**src/rtl/ser_pkg.sv**
```systemverilog
// Shared constants, FSM state type and helpers for the 39-to-13 arbitrated serializer.
// Latency: n/a (declarations only).
// Backpressure: n/a (declarations only).
//
// Contents:
//   IN_W, OUT_W, NREQ  default word width, beat width and requester count
//   BEATS, SRC_W       beats per word and source index width for the defaults
//   MAX_REQ            widest requester set the helpers cover
//   state_t            serializer FSM states (IDLE, SEND)
//   idx_to_onehot      index to one-hot vector, MAX_REQ bits wide
package ser_pkg;

    localparam int IN_W    = 39;
    localparam int OUT_W   = 13;
    localparam int NREQ    = 4;
    localparam int BEATS   = IN_W / OUT_W;
    localparam int SRC_W   = $clog2(NREQ);
    localparam int MAX_REQ = 8;

    // Explicit single-bit encoding so the state register matches the older
    // localparam-based encodings (IDLE=0, SEND=1) seen in waveforms.
    typedef enum logic [0:0] {
        IDLE = 1'b0,
        SEND = 1'b1
    } state_t;

    // Callers slice the low NREQ bits; indices 0..MAX_REQ-1 are supported.
    function automatic logic [MAX_REQ-1:0] idx_to_onehot(input logic [2:0] idx);
        logic [MAX_REQ-1:0] oh;
        oh      = '0;
        oh[idx] = 1'b1;
        return oh;
    endfunction

endpackage

```
**src/rtl/ser_rr_arbiter.sv**
```systemverilog
// Round-robin (or fixed-priority) requester selector for the serializer front end.
// Latency: purely combinational, zero cycles.
// Backpressure: none; the caller decides when the grant is allowed to be used.
//
// Build option: define ARB_FIXED_PRIO_EN for fixed priority (lowest index wins).
// Default is round-robin, searching from lastGrant+1 and wrapping modulo NREQ.
//
// Ports:
//   req        per-requester request vector
//   lastGrant  index of the most recently served requester
//   grant      one-hot winner (all zero when nothing requests)
//   grantIdx   binary index of the winner (0 when nothing requests)
//   grantVld   at least one requester is asking
module ser_rr_arbiter #(
    parameter  int NREQ  = 4,
    localparam int SRC_W = (NREQ > 1) ? $clog2(NREQ) : 1
) (
    input  logic [NREQ-1:0]  req,
    input  logic [SRC_W-1:0] lastGrant,
    output logic [NREQ-1:0]  grant,
    output logic [SRC_W-1:0] grantIdx,
    output logic             grantVld
);
    import ser_pkg::*;

    logic [MAX_REQ-1:0] grant_oh;

    always_comb begin
        int         base;
        int         cand;
        logic [SRC_W-1:0] cand_idx;

        grantVld = 1'b0;
        grantIdx = '0;
        cand_idx = '0;
`ifdef ARB_FIXED_PRIO_EN
        // Fixed priority: always start the scan at requester 0.
        base = 0;
`else
        // Round-robin: the requester just served drops to lowest priority.
        base = int'(lastGrant) + 1;
`endif
        for (int k = 0; k < NREQ; k++) begin
            // base+k never exceeds 2*NREQ-1, so one conditional subtract wraps it.
            cand = base + k;
            if (cand >= NREQ) begin
                cand = cand - NREQ;
            end
            cand_idx = SRC_W'(cand);
            if (!grantVld && req[cand_idx]) begin
                grantVld = 1'b1;
                grantIdx = cand_idx;
            end
        end
    end

    always_comb begin
        grant_oh = idx_to_onehot(3'(grantIdx));
        grant    = grantVld ? grant_oh[NREQ-1:0] : '0;
    end

endmodule

```
**src/rtl/ser_arb39x13.sv**
```systemverilog
// Arbitrated 39-to-13 serializer: grants one requester per word, emits BEATS narrow beats LSB first.
// Latency: word accepted in cycle N shows its first beat in cycle N+1; BEATS cycles/word at full rate.
// Backpressure: outReady low freezes the current beat; reqReady is only raised when the
//               serializer is idle or the final beat of the held word is being accepted.
//
// Build option: ARB_FIXED_PRIO_EN selects fixed priority in ser_rr_arbiter (default round-robin).
// IN_W must be an integer multiple of OUT_W; NREQ is limited to 2..8.
//
// Ports:
//   clk, rstN  clock and asynchronous active-low reset
//   reqValid   per-requester word valid
//   reqData    requester i word at [i*IN_W +: IN_W]
//   reqReady   one-hot accept; word i captured on reqValid[i] & reqReady[i]
//   outData    current beat (zero while idle)
//   outValid   beat valid
//   outReady   downstream accepts the beat
//   outSrc     requester that owns the current word
//   outLast    final beat of the word
//   busy       a word is held
module ser_arb39x13 #(
    parameter  int IN_W  = 39,
    parameter  int OUT_W = 13,
    parameter  int NREQ  = 4,
    localparam int BEATS = IN_W / OUT_W,
    localparam int SRC_W = (NREQ > 1) ? $clog2(NREQ) : 1
) (
    input  logic                 clk,
    input  logic                 rstN,
    input  logic [NREQ-1:0]      reqValid,
    input  logic [NREQ*IN_W-1:0] reqData,
    output logic [NREQ-1:0]      reqReady,
    output logic [OUT_W-1:0]     outData,
    output logic                 outValid,
    input  logic                 outReady,
    output logic [SRC_W-1:0]     outSrc,
    output logic                 outLast,
    output logic                 busy
);
    import ser_pkg::*;

    localparam int CNT_W = (BEATS > 1) ? $clog2(BEATS) : 1;

    state_t           state;
    logic [IN_W-1:0]  shreg;
    logic [CNT_W-1:0] beat_cnt;
    logic [SRC_W-1:0] last_grant;
    logic [SRC_W-1:0] out_src;

    logic [NREQ-1:0]  grant;
    logic [SRC_W-1:0] grant_idx;
    logic             grant_vld;
    logic [IN_W-1:0]  grant_dat;

    logic             send_st;
    logic             last_beat;
    logic             beat_acc;
    logic             word_done;
    logic             arb_en;
    logic             word_acc;

    ser_rr_arbiter #(
        .NREQ (NREQ)
    ) u_arb (
        .req       (reqValid),
        .lastGrant (last_grant),
        .grant     (grant),
        .grantIdx  (grant_idx),
        .grantVld  (grant_vld)
    );

    always_comb begin
        send_st   = (state == SEND);
        last_beat = send_st && (beat_cnt == CNT_W'(BEATS - 1));
        beat_acc  = send_st && outReady;
        word_done = beat_acc && last_beat;
        // Arbitration window: idle, or the cycle the final beat leaves, which
        // gives back-to-back words with no bubble.
        arb_en    = !send_st || word_done;
        word_acc  = arb_en && grant_vld;
        grant_dat = reqData[grant_idx*IN_W +: IN_W];
    end

    // rstN gates the accept so no requester sees a handshake while held in reset.
    always_comb begin
        reqReady = (rstN && arb_en) ? grant : '0;
    end

    always_ff @(posedge clk or negedge rstN) begin
        if (!rstN) begin
            state      <= IDLE;
            shreg      <= '0;
            beat_cnt   <= '0;
            // Pointing at the top index makes requester 0 first in line after reset.
            last_grant <= SRC_W'(NREQ - 1);
            out_src    <= '0;
        end else if (word_acc) begin
            // New word: covers both the idle grant and the last-beat regrant.
            state      <= SEND;
            shreg      <= grant_dat;
            beat_cnt   <= '0;
            last_grant <= grant_idx;
            out_src    <= grant_idx;
        end else if (beat_acc) begin
            if (last_beat) begin
                state <= IDLE;
            end else begin
                shreg    <= shreg >> OUT_W;
                beat_cnt <= beat_cnt + 1'b1;
            end
        end
    end

    // Outputs come straight from registers, so they hold while outReady is low.
    always_comb begin
        outValid = send_st;
        busy     = send_st;
        outLast  = last_beat;
        outSrc   = out_src;
        outData  = send_st ? shreg[OUT_W-1:0] : '0;
    end

endmodule

```
**config.mk**
```make
export PLATFORM = ihp-sg13g2
export DESIGN_NAME = ser_arb39x13
export DESIGN_NICKNAME = d
export VERILOG_FILES = /design/src/rtl/ser_pkg.sv /design/src/rtl/ser_rr_arbiter.sv /design/src/rtl/ser_arb39x13.sv
export SDC_FILE = /design/constraint.sdc
export NUM_CORES = 1
export LEC_CHECK = 0
export ABC_AREA = 0
export BUFFER_PORTS_ARGS = -buffer_cell sg13g2_buf_2
export CORE_ASPECT_RATIO = 0.6
export CORE_UTILIZATION = 54
export DETAILED_ROUTE_END_ITERATION = 10
export PLACE_DENSITY = 0.91
export SYNTH_ARGS = -nofsm -noshare
export SYNTH_HDL_FRONTEND = slang
export SYNTH_SLANG_ARGS = --single-unit
```
**constraint.sdc**
```tcl
create_clock -name clk -period 3.27 [get_ports clk]
set_input_delay 0.327 -clock clk [delete_from_list [all_inputs] [get_ports clk]]
set_output_delay 0.327 -clock clk [all_outputs]
set_load 0.02 [all_outputs]
```
==> out/results.txt, run 1 <==
N_taps - 0
Final period util - 0.625
Root Driver - buf_8
Worst Setup Slack, final - 1230 ps
Post-CTS Hold Buffers - 0
Layout cell share with drive strength beyond 1 - 0.318
Unique masters post-synth - 27
Metal3 wire length - 8.96 mm
H-Tree Depth - 3
CTS resizes - 0
FMAX - 0.489 GHz
Crit Path Class - register to register
RSZ-0062 raised after global routing - no
Most frequent cells in the layout - buf_2 (186), buf_1 (59), dfrbpq_1 (46)
Min cycle time layout - 2040 ps
TNS Setup - 0 ps
Actual slew at the worst max-slew pin - 505 ps
Clk sinks - 46
Clk buf depth - 2
FP Rows - 22
Leak pwr - 0.281 uW
Status - complete, no violations
Synthesis-to-finish area growth - 25.1%
Setup violations, final - 0
Core footprint - 0.0121 mm^2
Wire length on Metal2 - 9.64 mm
Synth Instances - 427
# fillers - 564
Io pins - 185
Post-Place Setup Slack - 1210 ps
Yosys top cell by area - dfrbpq_1
Total Wirelength - 19.2 mm
Crit start category - register
Top delay family on crit path - buffers and inverters
Port bufs - 184
DR vias/cell - 6.21
Area share of the largest cell type after synthesis - 0.329
Max cap viols - 0
Slowest cell delay on critical path - 420 ps
Slew Viols, Final - 0
Crit-path cells - buf_1 -> nand2_1 -> a21o_1 -> a221oi_1 -> buf_1 -> buf_1 -> mux4_1 -> mux2_1
Initial core utilization - 0.568
Starting DRT DRC Count - 256
Layout Skew - 3.02 ps
Dpl hpwl - 16.4 mm
Worst slew margin - 0.799
Most common cell on crit path - buf_1
Routed Antenna Nets - 0
Routability cong. - 0.627
Initial antenna violation count - 0
Vias in the first global route - 4087
Final Hold Viols - 0
Crit Path Max Fanout - 8
Metal4 WL post-DR - 597 um
Synth Register Bits - 46
Clk pin slew, worst setup/hold paths - 30 ps
CTS tree - built
DR DRC count - 0
Pwr dens - 336 mW/mm^2
Nets - 798
Design area - 0.00856 mm^2
Worst-Skew Late Latency - 170 ps
Part of the Yosys area used for sequential elements - 0.329
Die area - 0.0220 mm^2
Pin count of the biggest net entering global routing - 9
Worst EP arrival - 2100 ps
GR Util All Layers - 0.116
CP Capture Type - register
Worst Path Required - 3320 ps
Vias post-DR - 3944
Post-DR wirelength/cell - 30.3 um
Slowest cell on the critical path - a221oi_1
WP buf/inv - 3
Post-Syn Area - 0.00684 mm^2
Initial DRT Pass Iterations - 4
Syn nets - 590
Maximum vdd drop - 7070 uV
CTS Buf Count - 9
Post-CTS Repair Setup Buffers - 0
Global-route wire length before repair - 28.9 mm
Synth warnings - 1
Congestion Overflow GR - 0
Mapped Avg Cell Area - 16.0 um^2
Leading cell type in the layout, fill and taps excluded - buf_2
Post-DP Area - 0.00833 mm^2
Chip Width - 180 um
Hold crit path type - register to register
Pins over their fanout limit - 0
Inserted Diodes - 0
Power, Total - 2880 uW
Top post-synthesis cells by area - dfrbpq_1 (33%), mux2_1 (10%), mux4_1 (8.4%)
Chip height - 122 um
-- metrics by stage --
stage / utilization / hold WS [ps] / instances
after detailed placement: 0.691 / 294 / 624
after floorplan: - / 308 / 427
after global placement: 0.691 / 274 / 624
after global routing: 0.710 / 329 / 635
final: 0.710 / 301 / 635
after CTS: 0.710 / 301 / 635
-- worst register-to-register path, stage delays in order (launching register included) --
cell	delay (ps)
dfrbpq_1	220
buf_1	190
nand2_1	80
a21o_1	120
a221oi_1	420
buf_1	310
buf_1	280
mux4_1	190
mux2_1	110
-- final cells by class --
class | count | area (um^2) | area share
Multi-Input combinational cell | 290 | 3730 | 0.436
Timing Repair Buffer | 245 | 2120 | 0.247
Inverter | 43 | 234 | 0.0274
Sequential cell | 46 | 2250 | 0.263
Clock buffer | 9 | 212 | 0.0248
Clock inverter | 2 | 10.9 | 0.00127
-- flip-flops by register name (all words and copies together), names as in the netlist --
register    count
shreg          39
beat_cnt        2
last_grant      2
outSrc          2
busy            1
-- layer usage --
| metal | up-vias | track usage | part of all wire |
|---|---|---|---|
| Metal1 | 2005 | - | - |
| Metal2 | 1803 | 0.286 | 0.50 |
| Metal3 | 133 | 0.190 | 0.47 |
| Metal4 | 3 | 0.00218 | 0.031 |
| Metal5 | - | 0 | 0.00078 |
-- Yosys cell counts --
| master | number |
|---|---|
| nor2b_2 | 1 |
| inv_1 | 43 |
| nand2_2 | 1 |
| a21oi_1 | 17 |
| and3_1 | 1 |
| nand3_1 | 25 |
| and2_1 | 17 |
| a221oi_1 | 35 |
| a21oi_2 | 1 |
| nor2b_1 | 30 |
| buf_1 | 19 |
| nor2_2 | 3 |
| mux4_1 | 15 |
| buf_8 | 11 |
| o21ai_1 | 28 |
| nor3_1 | 4 |
| buf_16 | 1 |
| buf_2 | 12 |
| nand2_1 | 10 |
| nor2_1 | 3 |
| nand2b_2 | 1 |
| nand2b_1 | 16 |
| a22oi_1 | 18 |
| a21o_1 | 26 |
| buf_4 | 5 |
| dfrbpq_1 | 46 |
| mux2_1 | 38 |
-- power by group --
part	total (uW)	switching [uW]	internal [uW]
combinational	1360	665	690
clock	345	140	204
sequential	1180	88.5	1090
total	2880	894	1980
-- cells by family (layout without fill, tap and decap cells) --
family	count (synthesis)	in the layout	synth area share
flops	46	46	0.329
compound gates	125	125	0.213
buf+inv	91	299	0.125
simple gates	112	112	0.148
mux	53	53	0.184
-- worst paths after layout --
| kind | slack [ps] | endpoint | from | depth (start not counted) |
|---|---|---|---|---|
| min in group asynchronous | 400 | last_grant[1] | rstN | 1 |
| hold / removal | 300 | outSrc[1] | outSrc[1] | 2 |
| setup / recovery | 1230 | shreg[26] | last_grant[1] | 8 |
| setup reg to reg | 1230 | shreg[26] | last_grant[1] | 8 |
| hold reg to reg | 300 | outSrc[1] | outSrc[1] | 2 |
| max in group asynchronous | 2190 | shreg[17] | rstN | 4 |
(Power assumes the default switching activity.)
==> inputs of run 2 (changes only) <==
- ABC_AREA: 0 -> 1
- CORE_UTILIZATION: 54 -> 46
- PLACE_DENSITY: 0.91 -> 0.82
- clock period: 3.27 -> 1.8 ns (I/O delays scaled with it)
==> run 2 against run 1 <==
Cell count increased by 22%. Maximum frequency grew 17%. Sequential cell count did not move. Worst setup slack got worse by 1200 ps. Design area up 2.5%. Sequential share of layout area down 0.63 points. Critical endpoint is now shreg[38]. Largest cell class unchanged.
==> out/results.txt, run 2 <==
Crit Path Class - register to register
Port bufs - 184 (unchanged)
Worst Path Required - 1860 ps (-1460 ps)
Chip height - 129 um (+5.7%)
Worst EP arrival - 1800 ps (-300 ps)
Initial DRT Pass Iterations - 5 (+1)
DR vias/cell - 5.70 (-8.2%)
Synth cell count leaders - nand2_1 (149), a21oi_1 (71), dfrbpq_1 (46)
Actual slew at the worst max-slew pin - 378 ps (-126 ps)
CP startpoint - last_grant[0]
Clk pin slew, worst setup/hold paths - 30 ps (about the same)
Initial antenna violation count - 0 (unchanged)
R2r startpoint - last_grant[0]
Hold crit path type - primary input to register
CTS tree - built
Layout cell share with drive strength beyond 1 - 0.367 (+0.0488)
Dpl hpwl - 17.1 mm (+4.5%)
FMAX - 0.574 GHz (+17%)
Total Wirelength - 20.2 mm (+5.2%)
Mapped Avg Cell Area - 12.6 um^2 (-22%)
Chip Width - 192 um (+6.5%)
HP Start - outReady
Slew Viols, Final - 0 (unchanged)
Worst slew margin - 0.849 (+0.0503)
Congestion Overflow GR - 0 (unchanged)
N_taps - 0 (unchanged)
Max cap viols - 0 (unchanged)
Crit Path Max Fanout - 7 (-1)
GR Util All Layers - 0.105 (-0.0108)
Root Driver - buf_8
FP Rows - 24 (+9.1%)
Post-Syn Area - 0.00680 mm^2 (-0.56%)
Post-CTS Hold Buffers - 0 (unchanged)
Setup violations, final - 0 (unchanged)
Most frequent cells in the layout - buf_2 (198), nand2_1 (147), a21oi_1 (71)
CP Capture Type - register
Top_reg_cell synth - dfrbpq_1
Post-DR wirelength/cell - 26.1 um (-14%)
Yosys top cell by area - dfrbpq_1
Worst-Skew Late Latency - 170 ps (about the same)
Area share of the largest cell type after synthesis - 0.331 (+0.00184)
H-Tree Depth - 3 (unchanged)
Largest register FFs - 39 (unchanged)
Unique masters post-synth - 26 (-3.7%)
Routability cong. - 0.616 (-1.7%)
Core footprint - 0.0142 mm^2 (+18%)
Vias in the first global route - 4504 (+10%)
Io pins - 185 (unchanged)
Top post-synthesis cells by area - dfrbpq_1 (33%), nand2_1 (16%), a21oi_1 (9.5%)
Reg with most FFs - shreg
Routed Antenna Nets - 0 (unchanged)
Top-count cell post-synth - nand2_1
Min cycle time layout - 1740 ps (-301 ps)
Starting DRT DRC Count - 288 (+13%)
Synth Instances - 542 (+27%)
Part of the Yosys area used for sequential elements - 0.331 (+0.00184)
Leading cell type in the layout, fill and taps excluded - buf_2
Syn nets - 705 (+19%)
Fin cells - 774 (+22%)
Inserted Diodes - 0 (unchanged)
Global-route wire length before repair - 29.5 mm (+2.1%)
Initial core utilization - 0.479 (-0.0883)
Dpl cells - 752 (+21%)
Pins over their fanout limit - 0 (unchanged)
Die area - 0.0248 mm^2 (+13%)
Synth warnings - 1 (unchanged)
Clk buf depth - 2 (unchanged)
Synthesis-to-finish area growth - 29.0%
DR DRC count - 0 (unchanged)
Vias post-DR - 4411 (+12%)
Crit start category - register
Pin count of the biggest net entering global routing - 9 (unchanged)
Final Hold Viols - 0 (unchanged)
Final period util - 0.968 (+0.343)
CTS Buf Count - 9 (unchanged)
Synth Register Bits - 46 (unchanged)
Nets - 937 (+17%)
Layout Skew - 3.65 ps (+0.638 ps)
Clk sinks - 46 (unchanged)
Status - complete, no violations
[run 2: logic make-up after synthesis]
group / count (synthesis) / share of synthesized area
AO/OA/AOI/OAI: 110 / 0.165
XOR/XNOR: 2 / 0.00427
buffers and inverters: 73 / 0.120
flip-flops: 46 / 0.331
AND/OR/NAND/NOR: 311 / 0.380
[run 2: repair_timing]
action	CTS	global route
gates cloned	0	0
setup endpoints to repair	6	37
gates resized for setup	2	15
pin swaps	0	6
setup buffers	0	11
[run 2: area by class of cell]
type | instances | area (um^2)
clock buffer | 9 | 212
clock inverter | 2 | 10.9
fill | 752 | 5420
inverter | 38 | 214
multi-input combinational | 423 | 3750
sequential | 46 | 2260
timing repair buffer | 256 | 2330
[run 2: critical path: stages, from the launching register on]
cell,delay [ps]
dfrbpq_2,200
buf_2,110
xnor2_1,200
nand2_2,120
nand2_2,60
nor2_1,40
nand2_1,50
nand3_1,180
nor2_2,170
buf_8,130
buf_2,120
a22oi_1,100
nand2_1,70
nand2_2,50
nand2_2,30
[run 2: worst paths after layout]
path,end,slack (ps),cells after the start
max reg2reg,shreg[38],60,14
max,shreg[38],60,14
min reg2reg,shreg[0],290,2
min,beat_cnt[1],190,3
max in group asynchronous,shreg[30],830,4
min in group asynchronous,shreg[0],240,1
[run 2: stage by stage]
stage	utilization	TNS, ps	setup slack (ps)	hold slack, ps	instance area, um^2
after floorplan	-	0	385	272	6800
after global placement	0.592	0	122	285	8400
after CTS	0.608	0	25.4	178	8630
final	0.618	0	58.1	189	8770
after detailed placement	0.592	-7.85	-7.85	290	8400
after global routing	0.618	-974	-64.3	178	8770
[run 2: per-layer routing]
metal / GRT usage / wire, um / part of all wire / vias to the layer above
Metal5: 0 / 6 / 0.00030 / -
Metal3: 0.194 / 10300 / 0.51 / 174
Metal1: - / - / - / 2241
Metal2: 0.229 / 9110 / 0.45 / 1994
Metal4: 0 / 758 / 0.038 / 2
Power of run 2 is left out: the tool's default activity adds up to more than one toggle a clock period on the data nets, which glitch-free logic cannot reach.
==> inputs of run 3 (changes only) <==
- CORE_UTILIZATION: 46 -> 25
- PLACE_DENSITY: 0.82 -> 0.51
==> run 3 against run 2 <==
Register-to-register slack better by 80 ps. Utilization shrank 29 points. Die area rose by 63%. First-iteration DRC count decreased by 43%. Global-route usage decreased by 3.7 points. Maximum frequency is 4.7% higher. Sequential cell count did not move. Sequential share of layout area down 0.12 points.
==> out/results.txt, run 3 (synthesis gave the netlist of run 2 again) <==
Status - complete, no violations
Global-route wire length before repair - 30.6 mm (+3.6%)
Vias in the first global route - 4547 (+0.95%)
Area of the multi-input gates - 0.00374 mm^2 (-0.19%)
Crit Path Max Fanout - 8 (+1)
H-Tree Depth - 3 (unchanged)
CP Capture Type - register
Congestion Overflow GR - 0 (unchanged)
Vias post-DR - 4087 (-7.3%)
Worst slew margin - 0.909 (+0.0599)
WP buf/inv - 5 (+2)
Final Hold Viols - 0 (unchanged)
FMAX - 0.601 GHz (+4.7%)
Post-DP Area - 0.00849 mm^2 (+1.1%)
Routability cong. - 0.616 (about the same)
Clk pin slew, worst setup/hold paths - 30 ps (about the same)
GR Util All Layers - 0.0681 (-0.0369)
Reg with most FFs - shreg
Hold slack - 193 ps (+4.47 ps)
Layout cell share with drive strength beyond 1 - 0.372 (+0.00469)
Crit Path Class - register to register
N_taps - 0 (unchanged)
Inserted Diodes - 0 (unchanged)
Final period util - 0.924 (-0.0433)
Worst Path Required - 1860 ps (about the same)
Top delay family on crit path - simple AND/OR/NAND/NOR gates
Initial DRT Pass Iterations - 4 (-1)
Root Driver - buf_8
Die area - 0.0404 mm^2 (+63%)
Clk buf depth - 2 (unchanged)
Layout Skew - 4.38 ps (+0.724 ps)
Pin count of the biggest net entering global routing - 9 (unchanged)
Most frequent cells in the layout - buf_2 (202), nand2_1 (148), a21oi_1 (71)
Slowest cell on the critical path - dfrbpq_2
Port bufs - 184 (unchanged)
Post-DR wirelength/cell - 27.2 um (+4.2%)
Design area - 0.00881 mm^2 (+0.45%)
Chip Width - 248 um (+29%)
Synthesis-to-finish area growth - 29.5%
Pins over their fanout limit - 0 (unchanged)
Routed Antenna Nets - 0 (unchanged)
FP Rows - 33 (+38%)
Most common cell on crit path - nand2_1
Worst-Skew Late Latency - 180 ps (about the same)
Core footprint - 0.0265 mm^2 (+87%)
TNS Setup - 0 ps (unchanged)
DR DRC count - 0 (unchanged)
Leading cell type in the layout, fill and taps excluded - buf_2
Crit start category - register
Setup violations, final - 0 (unchanged)
CTS Buf Count - 9 (unchanged)
Total Wirelength - 21.1 mm (+4.3%)
Max cap viols - 0 (unchanged)
Crit-path cells - buf_2 -> nor2_2 -> nor2_2 -> nand2_1 -> nand2_2 -> nor2_2 -> inv_1 -> nand2_1 -> nand2_2 -> nor2_2 -> buf_8 -> buf_8 -> buf_2 -> a22oi_1 -> nand2_1 -> nand2_1 -> nand2_1
Clk sinks - 46 (unchanged)
Actual slew at the worst max-slew pin - 228 ps (-150 ps)
Initial core utilization - 0.257 (-0.223)
Slowest cell delay on critical path - 230 ps (+30 ps)
DR vias/cell - 5.27 (-7.5%)
Register area - 0.00226 mm^2 (unchanged)
Worst EP arrival - 1720 ps (-80 ps)
Slew Viols, Final - 0 (unchanged)
Hold crit path type - primary input to register
Post-CTS Hold Buffers - 0 (unchanged)
Chip height - 163 um (+26%)
Dpl hpwl - 18.2 mm (+6.1%)
Largest register FFs - 39 (unchanged)
Min cycle time layout - 1660 ps (-77.9 ps)
Nets - 938 (+0.11%)
Starting DRT DRC Count - 163 (-43%)
Io pins - 185 (unchanged)
Initial antenna violation count - 0 (unchanged)
# fillers - 1834 (+140%)
CTS tree - built
run 3: changes by cell type in the layout (fill, tap and decap cells not counted):
| cell | delta |
|---|---|
| buf_2 | +4 |
| nor2_1 | +1 |
| nand2_1 | +1 |
| nor2_2 | -1 |
| buf_1 | -5 |
| nand2_2 | -1 |
| buf_8 | +2 |
run 3: through the flow:
stage	setup slack [ps]	utilization	std cells
after CTS	59.2	0.329	767
final	136	0.332	775
after floorplan	385	-	542
after global routing	-4.59	0.332	775
after global placement	10.3	0.320	756
after detailed placement	20.6	0.320	756
run 3: worst min-delay path, stage by stage:
cell and delay, ps:
buf_2 60, nand4_1 40, o21ai_1 40
run 3: timing repair:
item | in CTS | in global routing
endpoints found under the hold margin | 0 | 0
gates resized for setup | 2 | 4
setup buffers | 0 | 8
endpoints found under the setup margin | 1 | 35
pin swaps | 1 | 3
run 3: per-layer routing:
layer   track usage  vias up  wire (um)
Metal1            -     2242          -
Metal4            0        6        118
Metal5            0        -          9
Metal2        0.131     1809       9260
Metal3        0.139       30      11700
run 3: final timing paths:
kind / from / end / slack, ps / depth (start not counted)
hold reg to reg: shreg[26] / shreg[26] / 300 / 2
min in group asynchronous: rstN / shreg[30] / 270 / 1
hold / removal: outReady / beat_cnt[1] / 190 / 3
max in group asynchronous: rstN / shreg[0] / 910 / 4
setup reg to reg: last_grant[0] / shreg[33] / 140 / 17
setup / recovery: last_grant[0] / shreg[33] / 140 / 17
run 3: layout make-up:
class | count | share of cell area
Multi-Input combinational cell | 423 | 0.425
Clock inverter | 2 | 0.00124
Clock buffer | 9 | 0.0241
Inverter | 38 | 0.0243
Sequential cell | 46 | 0.256
Timing Repair Buffer | 257 | 0.270
Power of run 3 is left out for the same reason.
